## src/rtl/ov7670_stream_gen.sv

```systemverilog
// OV7670 sensor emulator: drives PCLK/VSYNC/HREF/D with VGA YUV422 framing and
// one of four deterministic luma test patterns.
module ov7670_stream_gen #(
  parameter int unsigned ACT_W       = 640,
  parameter int unsigned ACT_H       = 480,
  parameter int unsigned H_BLANK     = 288,
  parameter int unsigned VSYNC_LINES = 3,
  parameter int unsigned V_BACK      = 17,
  parameter int unsigned V_FRONT     = 10,
  parameter logic [7:0]  SOLID_Y     = 8'h80
) (
  input  logic        clk_i,
  input  logic        rst_i,
  input  logic        enable_i,
  input  logic [1:0]  mode_i,
  output logic        pclk_o,
  output logic        vsync_o,
  output logic        href_o,
  output logic [7:0]  d_o,
  output logic        frame_done_o,
  output logic        busy_o,
  output logic [15:0] frame_cnt_o
);

  localparam int unsigned LineTp = 2 * ACT_W + H_BLANK;
  localparam int unsigned HW     = $clog2(LineTp);
  localparam int unsigned LW     = 16;
  localparam int unsigned BarPix = ACT_W / 8;
  localparam int unsigned BW     = (BarPix > 1) ? $clog2(BarPix) : 1;

  typedef enum logic [2:0] {StIdle, StVsync, StVback, StActive, StVfront} state_e;

  state_e          state_q, state_d;
  logic            pclk_q;
  logic [HW-1:0]   h_q, h_d;
  logic [LW-1:0]   line_q, line_d;
  logic [1:0]      mode_q, mode_d;
  logic            busy_q, busy_d;
  logic            frame_done_q, frame_done_d;
  logic [15:0]     frame_cnt_q, frame_cnt_d;
  logic [7:0]      fcnt_lat_q, fcnt_lat_d;
  logic [2:0]      bar_q, bar_d;
  logic [BW-1:0]   bar_pix_q, bar_pix_d;

  logic tick, line_end, active_byte;

  // Tick is the clk edge where pclk falls; everything else moves only then.
  assign tick        = pclk_q;
  assign line_end    = (h_q == HW'(LineTp - 1));
  assign active_byte = (state_q == StActive) && (h_q < HW'(2 * ACT_W));

  always_ff @(posedge clk_i) begin
    if (rst_i) begin
      pclk_q       <= 1'b0;
      state_q      <= StIdle;
      h_q          <= '0;
      line_q       <= '0;
      mode_q       <= '0;
      busy_q       <= 1'b0;
      frame_done_q <= 1'b0;
      frame_cnt_q  <= '0;
      fcnt_lat_q   <= '0;
      bar_q        <= '0;
      bar_pix_q    <= '0;
    end else begin
      pclk_q       <= ~pclk_q;
      state_q      <= state_d;
      h_q          <= h_d;
      line_q       <= line_d;
      mode_q       <= mode_d;
      busy_q       <= busy_d;
      frame_done_q <= frame_done_d;
      frame_cnt_q  <= frame_cnt_d;
      fcnt_lat_q   <= fcnt_lat_d;
      bar_q        <= bar_d;
      bar_pix_q    <= bar_pix_d;
    end
  end

  always_comb begin
    state_d      = state_q;
    h_d          = h_q;
    line_d       = line_q;
    mode_d       = mode_q;
    busy_d       = busy_q;
    frame_done_d = 1'b0;
    frame_cnt_d  = frame_cnt_q;
    fcnt_lat_d   = fcnt_lat_q;
    bar_d        = bar_q;
    bar_pix_d    = bar_pix_q;
    if (tick) begin
      if (state_q != StIdle) begin
        h_d = line_end ? '0 : h_q + 1'b1;
        if (line_end) line_d = line_q + 1'b1;
      end
      // Bar index advances after each chroma byte, every BarPix pixels.
      if (line_end || (state_q != StActive)) begin
        bar_d     = '0;
        bar_pix_d = '0;
      end else if (active_byte && h_q[0]) begin
        if (bar_pix_q == BW'(BarPix - 1)) begin
          bar_pix_d = '0;
          bar_d     = bar_q + 1'b1;
        end else begin
          bar_pix_d = bar_pix_q + 1'b1;
        end
      end
      case (state_q)
        StIdle: begin
          if (enable_i) begin
            state_d    = StVsync;
            h_d        = '0;
            line_d     = '0;
            mode_d     = mode_i;
            busy_d     = 1'b1;
            fcnt_lat_d = frame_cnt_q[7:0];
          end
        end
        StVsync: begin
          if (line_end && (line_q == LW'(VSYNC_LINES - 1))) begin
            state_d = StVback;
            line_d  = '0;
          end
        end
        StVback: begin
          if (line_end && (line_q == LW'(V_BACK - 1))) begin
            state_d = StActive;
            line_d  = '0;
          end
        end
        StActive: begin
          if (line_end && (line_q == LW'(ACT_H - 1))) begin
            state_d = StVfront;
            line_d  = '0;
          end
        end
        StVfront: begin
          if (line_end && (line_q == LW'(V_FRONT - 1))) begin
            frame_done_d = 1'b1;
            frame_cnt_d  = frame_cnt_q + 16'd1;
            line_d       = '0;
            if (enable_i) begin
              state_d    = StVsync;
              mode_d     = mode_i;
              fcnt_lat_d = frame_cnt_d[7:0];
            end else begin
              state_d = StIdle;
              busy_d  = 1'b0;
            end
          end
        end
        default: state_d = StIdle;
      endcase
    end
  end

  logic [7:0] y_byte;

  always_comb begin
    case (mode_q)
      2'd0:    y_byte = {bar_q, 5'b0};
      2'd1:    y_byte = 8'(h_q >> 1);
      2'd2:    y_byte = 8'(h_q >> 1) + 8'(line_q) + fcnt_lat_q;
      default: y_byte = SOLID_Y;
    endcase
    vsync_o = (state_q == StVsync);
    href_o  = active_byte;
    d_o     = 8'h00;
    if (active_byte) d_o = h_q[0] ? 8'h80 : y_byte;
  end

  assign pclk_o       = pclk_q;
  assign busy_o       = busy_q;
  assign frame_done_o = frame_done_q;
  assign frame_cnt_o  = frame_cnt_q;

endmodule

```

## config.mk

```make
export PLATFORM = asap7
export DESIGN_NAME = ov7670_stream_gen
export DESIGN_NICKNAME = d
export VERILOG_FILES = /design/src/rtl/ov7670_stream_gen.sv
export SDC_FILE = /design/constraint.sdc
export NUM_CORES = 1
export LEC_CHECK = 0
export CAP_MARGIN = 10
export CORE_MARGIN = 2
export CORE_UTILIZATION = 25
export CORNER = BC
export DETAILED_ROUTE_END_ITERATION = 8
export DONT_BUFFER_PORTS = 1
export MAX_ROUTING_LAYER = M5
export RECOVER_POWER = 100
export REMOVE_ABC_BUFFERS = 1
export SYNTH_ARGS = -nofsm -noshare
export SYNTH_HDL_FRONTEND = slang
export SYNTH_SLANG_ARGS = --single-unit
```

## constraint.sdc

```tcl
# times in ps, capacitances in fF
create_clock -name clk_i -period 598 [get_ports clk_i]
set_input_delay 119.6 -clock clk_i [delete_from_list [all_inputs] [get_ports clk_i]]
set_output_delay 119.6 -clock clk_i [all_outputs]
set_load 2 [all_outputs]
```

==> results of run 1 <==
critical path, stage by stage (launching register included):
cell and delay (ps):
DFFHQNx1 50, INVx1 25, FAx1 84, NAND2x1 28
AO221x1 27, OA211x2 20, XNOR2x2 25, OA211x2 23
NOR2x1 12
area by class of cell:
cell class,count,area (sq um)
clock buffers,12,1.545
clock inverters,2,0.1895
fillers,1107,182.1
inverters,69,3.018
multi-input cells,362,39.15
flip-flops and latches,69,20.12
well taps,116,3.383
worst max path at each step:
stage          startpoint     end  slack, ps  depth (start not counted)
4_1_cts            h_q[5]  d_o[7]        132                          8
3_5_place_dp       h_q[5]  d_o[7]        186                          8
3_3_place_gp       h_q[5]  d_o[7]        189                          8
2_1_floorplan      h_q[5]  d_o[7]        207                          8
5_1_grt            h_q[5]  d_o[7]        122                          8
6_report           h_q[5]  d_o[7]        135                          8
cell usage after synthesis, drive strengths merged, types with 6 or more instances:
library cell,number
DFFHQN,69
NAND2,32
OA211,22
OR2,20
OR5,9
NOR2,25
AND2,28
OA21,10
OAI21,13
FA,8
AO21,30
BUF,24
OR4,23
AOI21,13
XNOR2,30
OR3,31
XOR2,6
AND3,27
INV,69
routing by layer:
layer	part of all wire	vias to the layer above	global-route usage
M7	0	-	-
M6	0	0	-
M5	0.029	0	0.009334
M4	0.086	24	0.02115
M3	0.46	181	0.07233
M2	0.42	2361	0.08834
M1	-	1746	-
through the flow:
| stage | std cells | instance area, sq um | power [mW] | utilization | hold WS (ps) |
|---|---|---|---|---|---|
| global placement | 616 | 65.67 | 0.2779 | 0.2632 | 45.09 |
| finish | 630 | 67.40 | 0.4023 | 0.2702 | 45.52 |
| detailed placement | 616 | 65.67 | 0.2780 | 0.2632 | 45.56 |
| global route | 630 | 67.40 | 0.4152 | 0.2702 | 47.93 |
| floorplan | 500 | 62.29 | 0.2665 | - | 44.01 |
| CTS | 630 | 67.40 | 0.4060 | 0.2702 | 45.76 |
power breakdown:
| part | internal (mW) | total [mW] | switching [mW] |
|---|---|---|---|
| logic | 0.0318 | 0.0791 | 0.0473 |
| registers | 0.182 | 0.192 | 0.0103 |
| clock network | 0.0666 | 0.131 | 0.0641 |
| total | 0.281 | 0.402 | 0.122 |
cells by family (layout without fill, tap and decap cells):
family | after synthesis | after routing
XOR/XNOR | 36 | 36
flip-flops | 69 | 69
AND/OR/NAND/NOR | 209 | 209
buffers and inverters | 93 | 83
AO/OA/AOI/OAI | 104 | 104
adder cells (fa/ha/maj) | 13 | 13
state kept, by name, summed over array words and instances (netlist names):
signal and cells:
fcnt_lat_q 8, frame_done_o 1, bar_q 3, mode_q 2
line_q 16, busy_o 1, bar_pix_q 7, pclk_o 1
h_q 11, frame_cnt_o 16, state_q 3
==> summary.md, run 1 <==
| Metric | Value |
|---|---|
| Status | complete, no violations |
| Via density | 6.844 |
| Share of cells above drive strength 1 | 0.2665 |
| Actual slew at the worst max-slew pin | 167.0 ps |
| Ranking of synthesized cells by area | DFFHQNx1 31%, XNOR2x2 7.5%, INVx1 4.7% |
| Post-CTS Hold Fix Bufs | 0 |
| Post-synthesis average cell area | 0.1226 sq um |
| Area share of the largest cell type after synthesis | 0.3131 |
| CTS tree | built |
| Yosys warning total | 1 |
| Worst min-delay path class | reg -> reg |
| Worst hold start | bar_pix_q[3] |
| Vias in the first global route | 3828 |
| Simple-gate area share of the yosys netlist | 0.3032 |
| Main combinational cell family by area after synthesis | simple AND/OR/NAND/NOR gates |
| Reg2reg end | fcnt_lat_q[0] |
| Die Area | 401.2 sq um |
| CP Data Arrival Time | 343 ps |
| Register area share after synthesis | 0.3131 |
| CTS sink cnt | 69 |
| Htree depth | 3 |
| Max-Cap Viols | 0 |
| R2r worst-path depth | 7 |
| Clk pin slew, worst setup/hold paths | 17 ps |
| Syn Inst Count | 524 |
| Setup Total Neg Slack | 0 ps |
| Most frequent cells in the layout | 69 x INVx1, 69 x DFFHQNx1, 32 x NAND2x1, 31 x OR3x1, 30 x XNOR2x2 |
| CP startpoint kind | flip-flop |
| Vias | 4312 |
| Routed length on M4 | 112 um |
| FFs w/ async S/R, synth | 0 |
| Crit path required time | 478 ps |
| Launching point of the worst reg2reg path | h_q[0] |
| RSZ-0062 raised after global routing | false |
| Total CTS buffers | 9 |
| Power Density | 5969 nW/um^2 |
| Inserted Diodes | 0 |
| DRT Wirelength | 1296 um |
| M2 WL | 546 um |
| Final worst clock skew | 3.708 ps |
| Final setup vio count | 0 |
| Hold Path End | bar_pix_q[3] |
| Adder-cell share of the synthesized area | 0.03563 |
| Core area | 249.5 sq um |
| Crit path max fanout | 6 |
| CP Class | reg -> out |
| Cell area after synthesis | 64.25 sq um |
| Gr usage total | 0.05080 |
| Die Y | 20.03 um |
| Max Slew Vio Count | 0 |
| Drt wl/cell | 2.057 um |
| Main synth FF type | DFFHQNx1 |
| VDD IR max | 1.501 mV |
| # nets final | 524 |
| Initial DRC Count | 114 |
| Post-cts sizing count | 0 |
| FMAX | 2162 MHz |
| Final hold vios | 0 |
| P_leak | 42.21 nW |
| Initial core utilization | 0.2576 |
| Gr ovfl total | 0 |
| Compound-Gate Fraction of Synth Area | 0.1806 |
| WHS Path Cells | 2 |
| Clock buffer depth | 2 |
| Synth cell types | 32 |
| CP Capture Type | output pin |
| Layout area overhead | 4.901% |
| Clock Latency Late Sink | 48 ps |
| Drt pass-1 iters | 3 |
| I/O Pins | 34 |
| Gp weighted congestion | 0.5731 |
| Final Cycle Share | 0.7736 |
| Setup WS pre-CTS | 185.5 ps |
| Flop2flop setup slack | 266 ps |
| M3 WL | 598 um |
| Register bit total from synthesis | 69 |
| Detailed-route DRC error count | 0 |
| Global-route wire length before repair | 2023 um |
| Largest net degree at the start of global routing | 33 |
| Hpwl dp | 969.3 um |
| PortBufs | 0 |
| Setup Buffers After CTS | 0 |
| Die Wd | 20.03 um |
| Detail Route Antenna Nets | 0 |
| Relative slew margins | 0.4780 |
| Final Critical Period | 462.6 ps |
| Site Rows | 58 |
| Setup ws final | 135.4 ps |
| Root buffer cell | BUFx4 |
| Yosys top cell by area | DFFHQNx1 |
| Xor/xnor share of the synthesized area | 0.08986 |
(Power assumes the default switching activity.)
==> inputs of run 2 (changes only) <==
clock period = 370 ps   (was 598 ps; I/O delays follow)
==> run 2 against run 1 <==
Against the previous run: the run now ends with setup timing unresolved; sequential power rose by 61%; non-clock buffer count is 23 higher; final area grew 3.7%; hold slack got worse by 22 ps; critical path depth up 1; first-iteration DRC count increased by 0.88%; combinational power up 71%; cell count is 4.0% higher; flip-flop and latch count unchanged; global-route usage rose by 0.11 points; worst setup slack got worse by 160 ps.
==> summary.md, run 2 (same netlist as run 1, synthesis figures left out) <==
| Metric | Value |
|---|---|
| Status | finished, violations left (was complete, no violations) |
| Failing checks | setup timing |
| Relative slew margins | 0.6792 (was 0.4780) |
| Sw frac | 0.2980 (was 0.3025) |
| Gr ovfl total | 0 (unchanged) |
| # nets final | 547 (was 524) |
| Htree depth | 3 (unchanged) |
| Clock Latency Late Sink | 48 ps (about the same) |
| Highest Signal Layer | M5 (unchanged) |
| CP Data Arrival Time | 316 ps (was 343 ps) |
| Hpwl dp | 1002 um (was 969.3 um) |
| Slowest cell delay on critical path | 47 ps (was 84 ps) |
| WHS Path Cells | 1 (was 2) |
| Drt pass-1 iters | 4 (was 3) |
| PortBufs | 0 (unchanged) |
| Power Density | 9842 nW/um^2 (was 5969 nW/um^2) |
| Clk pin slew, worst setup/hold paths | 17 ps (about the same) |
| Most frequent cells in the layout | 69 x INVx1, 67 x DFFHQNx1, 32 x NAND2x1, 31 x OR3x1, 30 x XNOR2x2 (was 69 x INVx1, 69 x DFFHQNx1, 32 x NAND2x1, 31 x OR3x1, 30 x XNOR2x2) |
| Post-CTS Hold Fix Bufs | 0 (unchanged) |
| Setup WS pre-CTS | 10.14 ps (was 185.5 ps) |
| Hold Path End | h_q[10] (was bar_pix_q[3]) |
| RSZ-0062 raised after global routing | true (was false) |
| Via density | 6.777 (was 6.844) |
| FMAX | 2566 MHz |
| Final Cycle Share | 1.053 |
| I/O Pins | 34 (unchanged) |
| Gr usage total | 0.05192 (was 0.05080) |
| Setup Total Neg Slack | -30.34 ps (was 0 ps) |
| Die Wd | 20.03 um (unchanged) |
| Vias | 4439 (was 4312) |
| M2 WL | 543 um (was 546 um) |
| Max Slew Vio Count | 0 (unchanged) |
| Clk pwr share | 0.355 (was 0.325) |
| CP startpoint kind | flip-flop (unchanged) |
| Detail Route Antenna Nets | 0 (unchanged) |
| Gp weighted congestion | 0.5825 (was 0.5731) |
| Core area | 249.5 sq um (unchanged) |
| Worst hold start | rst_i (was bar_pix_q[3]) |
| P_leak | 45.48 nW (was 42.21 nW) |
| Crit path max fanout | 2 (was 6) |
| Drt wl/cell | 2.017 um (was 2.057 um) |
| Setup ws final | -19.73 ps (was 135.4 ps) |
| Root buffer cell | BUFx4 (unchanged) |
| Global-route wire length before repair | 2083 um (was 2023 um) |
| Share of cells above drive strength 1 | 0.3043 (was 0.2665) |
| Die Area | 401.2 sq um (unchanged) |
| Final Power | 688.2 uW (was 402.3 uW) |
| CTS sink cnt | 69 (unchanged) |
| Detailed-route DRC error count | 0 (unchanged) |
| Vias in the first global route | 4109 (was 3828) |
| Critical-path cell list | FAx1 -> NAND2x1 -> FAx1 -> MAJx2 -> AO221x1 -> OA211x2 -> XNOR2x2 -> OA211x2 -> NOR2x1 (was INVx1 -> FAx1 -> NAND2x1 -> AO221x1 -> OA211x2 -> XNOR2x2 -> OA211x2 -> NOR2x1) |
| Non-Filler Instances | 655 (was 630) |
| CP Class | reg -> out (unchanged) |
| R2r worst-path depth | 9 (was 7) |
| Sequential share of power | 0.449 (was 0.478) |
| P_sw | 205.1 uW (was 121.7 uW) |
| Slowest-stage cell, CP | FAx1 (unchanged) |
| CP Capture Type | output pin (unchanged) |
| Inserted Diodes | 0 (unchanged) |
| VDD IR max | 3.502 mV (was 1.501 mV) |
| Final hold vios | 0 (unchanged) |
| M3 WL | 610 um (was 598 um) |
| Final setup vio count | 2 (was 0) |
| Flop2flop setup slack | 66 ps (was 266 ps) |
| Launching point of the worst reg2reg path | line_q[0] (was h_q[0]) |
| Crit path required time | 296 ps (was 478 ps) |
| Worst min-delay path class | in -> reg (was reg -> reg) |
| Clock buffer depth | 2 (unchanged) |
| DP Cell Count | 628 (was 616) |
| Final worst clock skew | 3.506 ps (was 3.708 ps) |
| CTS tree | built (unchanged) |
| Gate power share | 0.196 (was 0.197) |
| Max-Cap Viols | 0 (unchanged) |
| Largest net degree at the start of global routing | 22 (was 33) |
| Most common cell after layout, fill and taps aside | INVx1 |
| Total CTS buffers | 9 (unchanged) |
| Routed length on M4 | 123 um (was 112 um) |
| Site Rows | 58 (unchanged) |
| Pint | 483.1 uW (was 280.6 uW) |
| Initial DRC Count | 115 (was 114) |
| Actual slew at the worst max-slew pin | 102.7 ps (was 167.0 ps) |
| Final Critical Period | 389.7 ps |
| Die Y | 20.03 um (unchanged) |
| Initial core utilization | 0.2576 (unchanged) |
| DRT Wirelength | 1321 um (was 1296 um) |
| Layout area overhead | 8.827% (was 4.901%) |
| Reg2reg end | fcnt_lat_q[0] (unchanged) |
[run 2: cell type report]
type                       instances  area (sq um)
timing repair buffer              23         1.910
multi-input combinational        362         39.15
fill                            1157         179.5
clock buffer                      14         1.895
sequential                        69         20.15
clock inverter                     2        0.4228
tap                              116         3.383
inverter                          69         3.018
[run 2: power by group through the flow]
stage | clock network (mW) | registers (mW) | logic (mW)
after global placement | 0 | 0.320 | 0.133
final | 0.244 | 0.309 | 0.135
after CTS | 0.249 | 0.309 | 0.137
after global routing | 0.257 | 0.310 | 0.142
after floorplan | 0 | 0.319 | 0.112
after detailed placement | 0 | 0.320 | 0.133
[run 2: timing repair]
action                                  in CTS  in global routing
pin swaps                                    6                  3
setup buffers                                8                  3
resized for setup                            2                  0
endpoints found under the setup margin       4                  3
[run 2: through the flow]
stage / hold slack [ps] / utilization / area, sq um
2_1_floorplan: 44.01 / - / 62.29
3_3_place_gp: 45.33 / 0.2677 / 66.78
3_5_place_dp: 45.82 / 0.2677 / 66.78
4_1_cts: 23.44 / 0.2799 / 69.82
5_1_grt: 20.90 / 0.2803 / 69.93
6_report: 23.70 / 0.2803 / 69.93
[run 2: worst max-delay path by stage]
stage | cells past startpoint | start | end | slack (ps)
after floorplan | 8 | h_q[5] | d_o[7] | 25
after global placement | 8 | line_q[4] | d_o[7] | 15
after detailed placement | 8 | line_q[4] | d_o[7] | 10
after CTS | 9 | h_q[2] | d_o[7] | -23
after global routing | 9 | line_q[1] | d_o[7] | -33
final | 9 | line_q[1] | d_o[7] | -20
[run 2: critical path: cells and delay by family (launching register included)]
kind                       cells  cell delay, ps
adders and majority gates      3              97
AOI/OAI and AO/OA              3              71
DFF                            1              46
and+or+nand+nor                2              34
xor gates and xnor gates       1              19
[run 2: routing by layer]
layer  vias up  GRT usage
M1        1794          -
M2        2442    0.09114
M3         174    0.07343
M4          29    0.01895
M5           0    0.01199
M6           0          -
M7           -          -
==> inputs of run 3 (changes only) <==
ABC_AREA = 1   (was not set)
==> run 3 against run 2 <==
Against the previous run: the flow now finishes without violations; sequential power fell by 6%; final area rose by 5.8%; combinational power fell by 45%; clock-buffer cell count fell by 4; worst setup slack improved by 23 ps; maximum frequency rose by 6.2%; power fell by 17%; cell count rose by 9.9%; critical path type unchanged; clock power fell by 15%; synthesized area rose by 7.6%; die area rose by 6.0%.
==> summary.md, run 3 <==
| Metric | Value |
|---|---|
| Status | complete, no violations (was finished, violations left) |
| Most common cell after layout, fill and taps aside | INVx1 (unchanged) |
| RSZ-0062 raised after global routing | true (unchanged) |
| Most frequent cell after synthesis | INVx1 |
| Main synth FF type | DFFHQNx1 (unchanged) |
| Die Area | 425.4 sq um (was 401.2 sq um) |
| Gr usage total | 0.05270 (was 0.05192) |
| Drt pass-1 iters | 4 (unchanged) |
| Initial core utilization | 0.2582 (was 0.2576) |
| Largest net degree at the start of global routing | 25 (was 22) |
| CP Class | reg -> out (unchanged) |
| VDD IR max | 3.185 mV (was 3.502 mV) |
| Worst hold start | rst_i (unchanged) |
| Share of cells above drive strength 1 | 0.2400 (was 0.3043) |
| Critical-path cell list | INVx1 -> FAx1 -> XNOR2x2 -> NOR2x1 -> OAI22x1 -> BUFx3 -> AO21x1 -> AOI21x1 (was FAx1 -> NAND2x1 -> FAx1 -> MAJx2 -> AO221x1 -> OA211x2 -> XNOR2x2 -> OA211x2 -> NOR2x1) |
| Ranking of synthesized cells by area | DFFHQNx1 29%, NAND2x1 8.4%, NOR2x1 8.1% (was DFFHQNx1 31%, XNOR2x2 7.5%, INVx1 4.7%) |
| Max-Cap Viols | 0 (unchanged) |
| P_leak | 47.13 nW (was 45.48 nW) |
| Max Slew Vio Count | 0 (unchanged) |
| PortBufs | 0 (unchanged) |
| Sw frac | 0.2985 (was 0.2980) |
| Commonest cells post-synth | 92 x INVx1, 69 x DFFHQNx1, 66 x NAND2x1 (was 69 x DFFHQNx1, 69 x INVx1, 32 x NAND2x1) |
| Drt wl/cell | 1.944 um (was 2.017 um) |
| Hold Worst Slack | 21.81 ps (was 23.70 ps) |
| Post-route cell area | 73.98 sq um (was 69.93 sq um) |
| Detailed-route DRC error count | 0 (unchanged) |
| Synth cell types | 34 (was 32) |
| Detail Route Antenna Nets | 0 (unchanged) |
| Critical path origin | line_q[5] (was line_q[1]) |
| Syn Inst Count | 587 (was 524) |
| Actual slew at the worst max-slew pin | 131.1 ps (was 102.7 ps) |
| Critical Path End | d_o[7] (unchanged) |
| Clock Latency Late Sink | 49 ps (was 48 ps) |
| Final setup vio count | 0 (was 2) |
| Slowest-stage cell, CP | FAx1 (unchanged) |
| Power Density | 7738 nW/um^2 (was 9842 nW/um^2) |
| Final hold vios | 0 (unchanged) |
| Pint | 401.5 uW (was 483.1 uW) |
| Inserted Diodes | 0 (unchanged) |
| Crit. path cell count | 8 (was 9) |
| Post-synthesis average cell area | 0.1177 sq um (was 0.1226 sq um) |
| CP Data Arrival Time | 293 ps (was 316 ps) |
| Clk pin slew, worst setup/hold paths | 19 ps (was 17 ps) |
| Hpwl dp | 1091 um (was 1002 um) |
| CP startpoint kind | flip-flop (unchanged) |
| FILL cells | 1218 (was 1157) |
| Htree depth | 3 (unchanged) |
| Global-route wire length before repair | 2211 um (was 2083 um) |
| Reg2reg end | line_q[8] (was fcnt_lat_q[0]) |
| R2r worst-path depth | 12 (was 9) |
| # nets final | 608 (was 547) |
| Core area | 267.7 sq um (was 249.5 sq um) |
| DRT Wirelength | 1400 um (was 1321 um) |
| CP bufs+invs | 2 (was 0) |
| Final Cycle Share | 0.9920 (was 1.053) |
| CP Capture Type | output pin (unchanged) |
| CTS sink cnt | 69 (unchanged) |
| Vias in the first global route | 4302 (was 4109) |
| Yosys warning total | 1 (unchanged) |
| Worst min-delay path class | in -> reg (unchanged) |
| Dpl cell area | 71.84 sq um (was 66.78 sq um) |
| Flop2flop setup slack | 43 ps (was 66 ps) |
| Launching point of the worst reg2reg path | h_q[0] (was line_q[0]) |
| Initial DRC Count | 105 (was 115) |
| Setup ws final | 2.972 ps (was -19.73 ps) |
| Gate power share | 0.129 (was 0.196) |
| Site Rows | 60 (was 58) |
| Total CTS buffers | 9 (unchanged) |
| FMAX | 2725 MHz (was 2566 MHz) |
| Final Critical Period | 367.0 ps (was 389.7 ps) |
| Die Wd | 20.63 um (was 20.03 um) |
| Via density | 6.431 (was 6.777) |
| Gr ovfl total | 0 (unchanged) |
| Area share of the largest cell type after synthesis | 0.2911 (was 0.3131) |
| I/O Pins | 34 (unchanged) |
| Die Y | 20.63 um (was 20.03 um) |
| Critical path's top delay family | adder cells (unchanged) |
| Relative slew margins | 0.5904 (was 0.6792) |
| Register area share after synthesis | 0.2911 (was 0.3131) |
| P_sw | 170.9 uW (was 205.1 uW) |
| Sequential share of power | 0.509 (was 0.449) |
| Crit path max fanout | 4 (was 2) |
| Most frequent cells in the layout | 92 x INVx1, 69 x NAND2x1, 68 x DFFHQNx1, 67 x NOR2x1, 39 x AND3x1 (was 69 x INVx1, 67 x DFFHQNx1, 32 x NAND2x1, 31 x OR3x1, 30 x XNOR2x2) |
| Crit path required time | 296 ps (about the same) |
| Yosys top cell by area | DFFHQNx1 (unchanged) |
| Vias | 4630 (was 4439) |
| Register bit total from synthesis | 69 (unchanged) |
| FFs w/ async S/R, synth | 0 (unchanged) |
| Setup Total Neg Slack | 0 ps (was -30.34 ps) |
| Post-CTS Hold Fix Bufs | 0 (unchanged) |
| Layout area overhead | 7.047% (was 8.827%) |
| Root buffer cell | BUFx4 (unchanged) |
| Final Util | 0.2764 (was 0.2803) |
| Gp weighted congestion | 0.6037 (was 0.5825) |
| Slowest cell delay on critical path | 66 ps (was 47 ps) |
| CTS tree | built (unchanged) |
| Final worst clock skew | 3.421 ps (was 3.506 ps) |
| Clock buffer depth | 2 (unchanged) |
| Setup WS pre-CTS | 36.49 ps (was 10.14 ps) |
| Clk pwr share | 0.362 (was 0.355) |
| Cell area after synthesis | 69.11 sq um (was 64.25 sq um) |
[run 3: power groups by stage]
stage | Clock (mW) | Combinational [mW] | Sequential [mW]
after floorplan | 0 | 0.0638 | 0.303
after global placement | 0 | 0.0755 | 0.303
after detailed placement | 0 | 0.0754 | 0.302
after CTS | 0.211 | 0.0760 | 0.292
after global routing | 0.220 | 0.0778 | 0.291
final | 0.207 | 0.0740 | 0.291
[run 3: layout make-up]
type	instances	area (sq um)	share of cell area
multi-input combinational	403	42.75	0.5778
sequential	69	20.14	0.2722
inverter	93	4.112	0.05558
tap	120	3.499	0.04730
timing repair buffer	19	1.589	0.02148
clock buffer	10	1.152	0.01557
clock inverter	6	0.7436	0.01005
[run 3: logic make-up after synthesis]
| logic type | Yosys count | synth area share |
|---|---|---|
| simple gates | 234 | 0.3289 |
| compound gates | 135 | 0.2131 |
| buf+inv | 115 | 0.08333 |
| flops | 69 | 0.2911 |
| xor+xnor | 25 | 0.05802 |
| fa+ha+maj | 9 | 0.02553 |
[run 3: worst register-to-register path, delay by kind of cell, from the launching register on]
family / cells / stage delay [ps]
DFF: 1 / 54
and+or+nand+nor: 9 / 199
buffers and inverters: 1 / 12
AOI/OAI and AO/OA: 2 / 54
[run 3: timing repair]
item	CTS	global route
gates resized for setup	1	0
setup endpoints to repair	2	2
setup buffers	6	3
pin swaps	7	5
[run 3: per-layer routing]
layer / part of all wire / track usage / wire, um / vias up
M3: 0.48 / 0.07866 / 675 / 157
M5: 0.029 / 0.01006 / 40 / 0
M7: 0 / - / 0 / -
M4: 0.072 / 0.01698 / 101 / 36
M6: 0 / - / 0 / 0
M1: - / - / - / 1901
M2: 0.42 / 0.09150 / 582 / 2536
[run 3: worst min path at each step]
stage                      end  slack (ps)  cells after the start
detailed placement     h_q[10]          37                      1
floorplan              h_q[10]          35                      1
CTS                 line_q[15]          21                      1
finish              line_q[15]          22                      1
global route        line_q[12]          19                      1
global placement       h_q[10]          37                      1
[run 3: stage by stage]
step	power, mW	std cells
3_3_place_gp	0.3781	695
3_5_place_dp	0.3779	695
6_report	0.5724	720
4_1_cts	0.5789	717
2_1_floorplan	0.3665	565
5_1_grt	0.5894	720
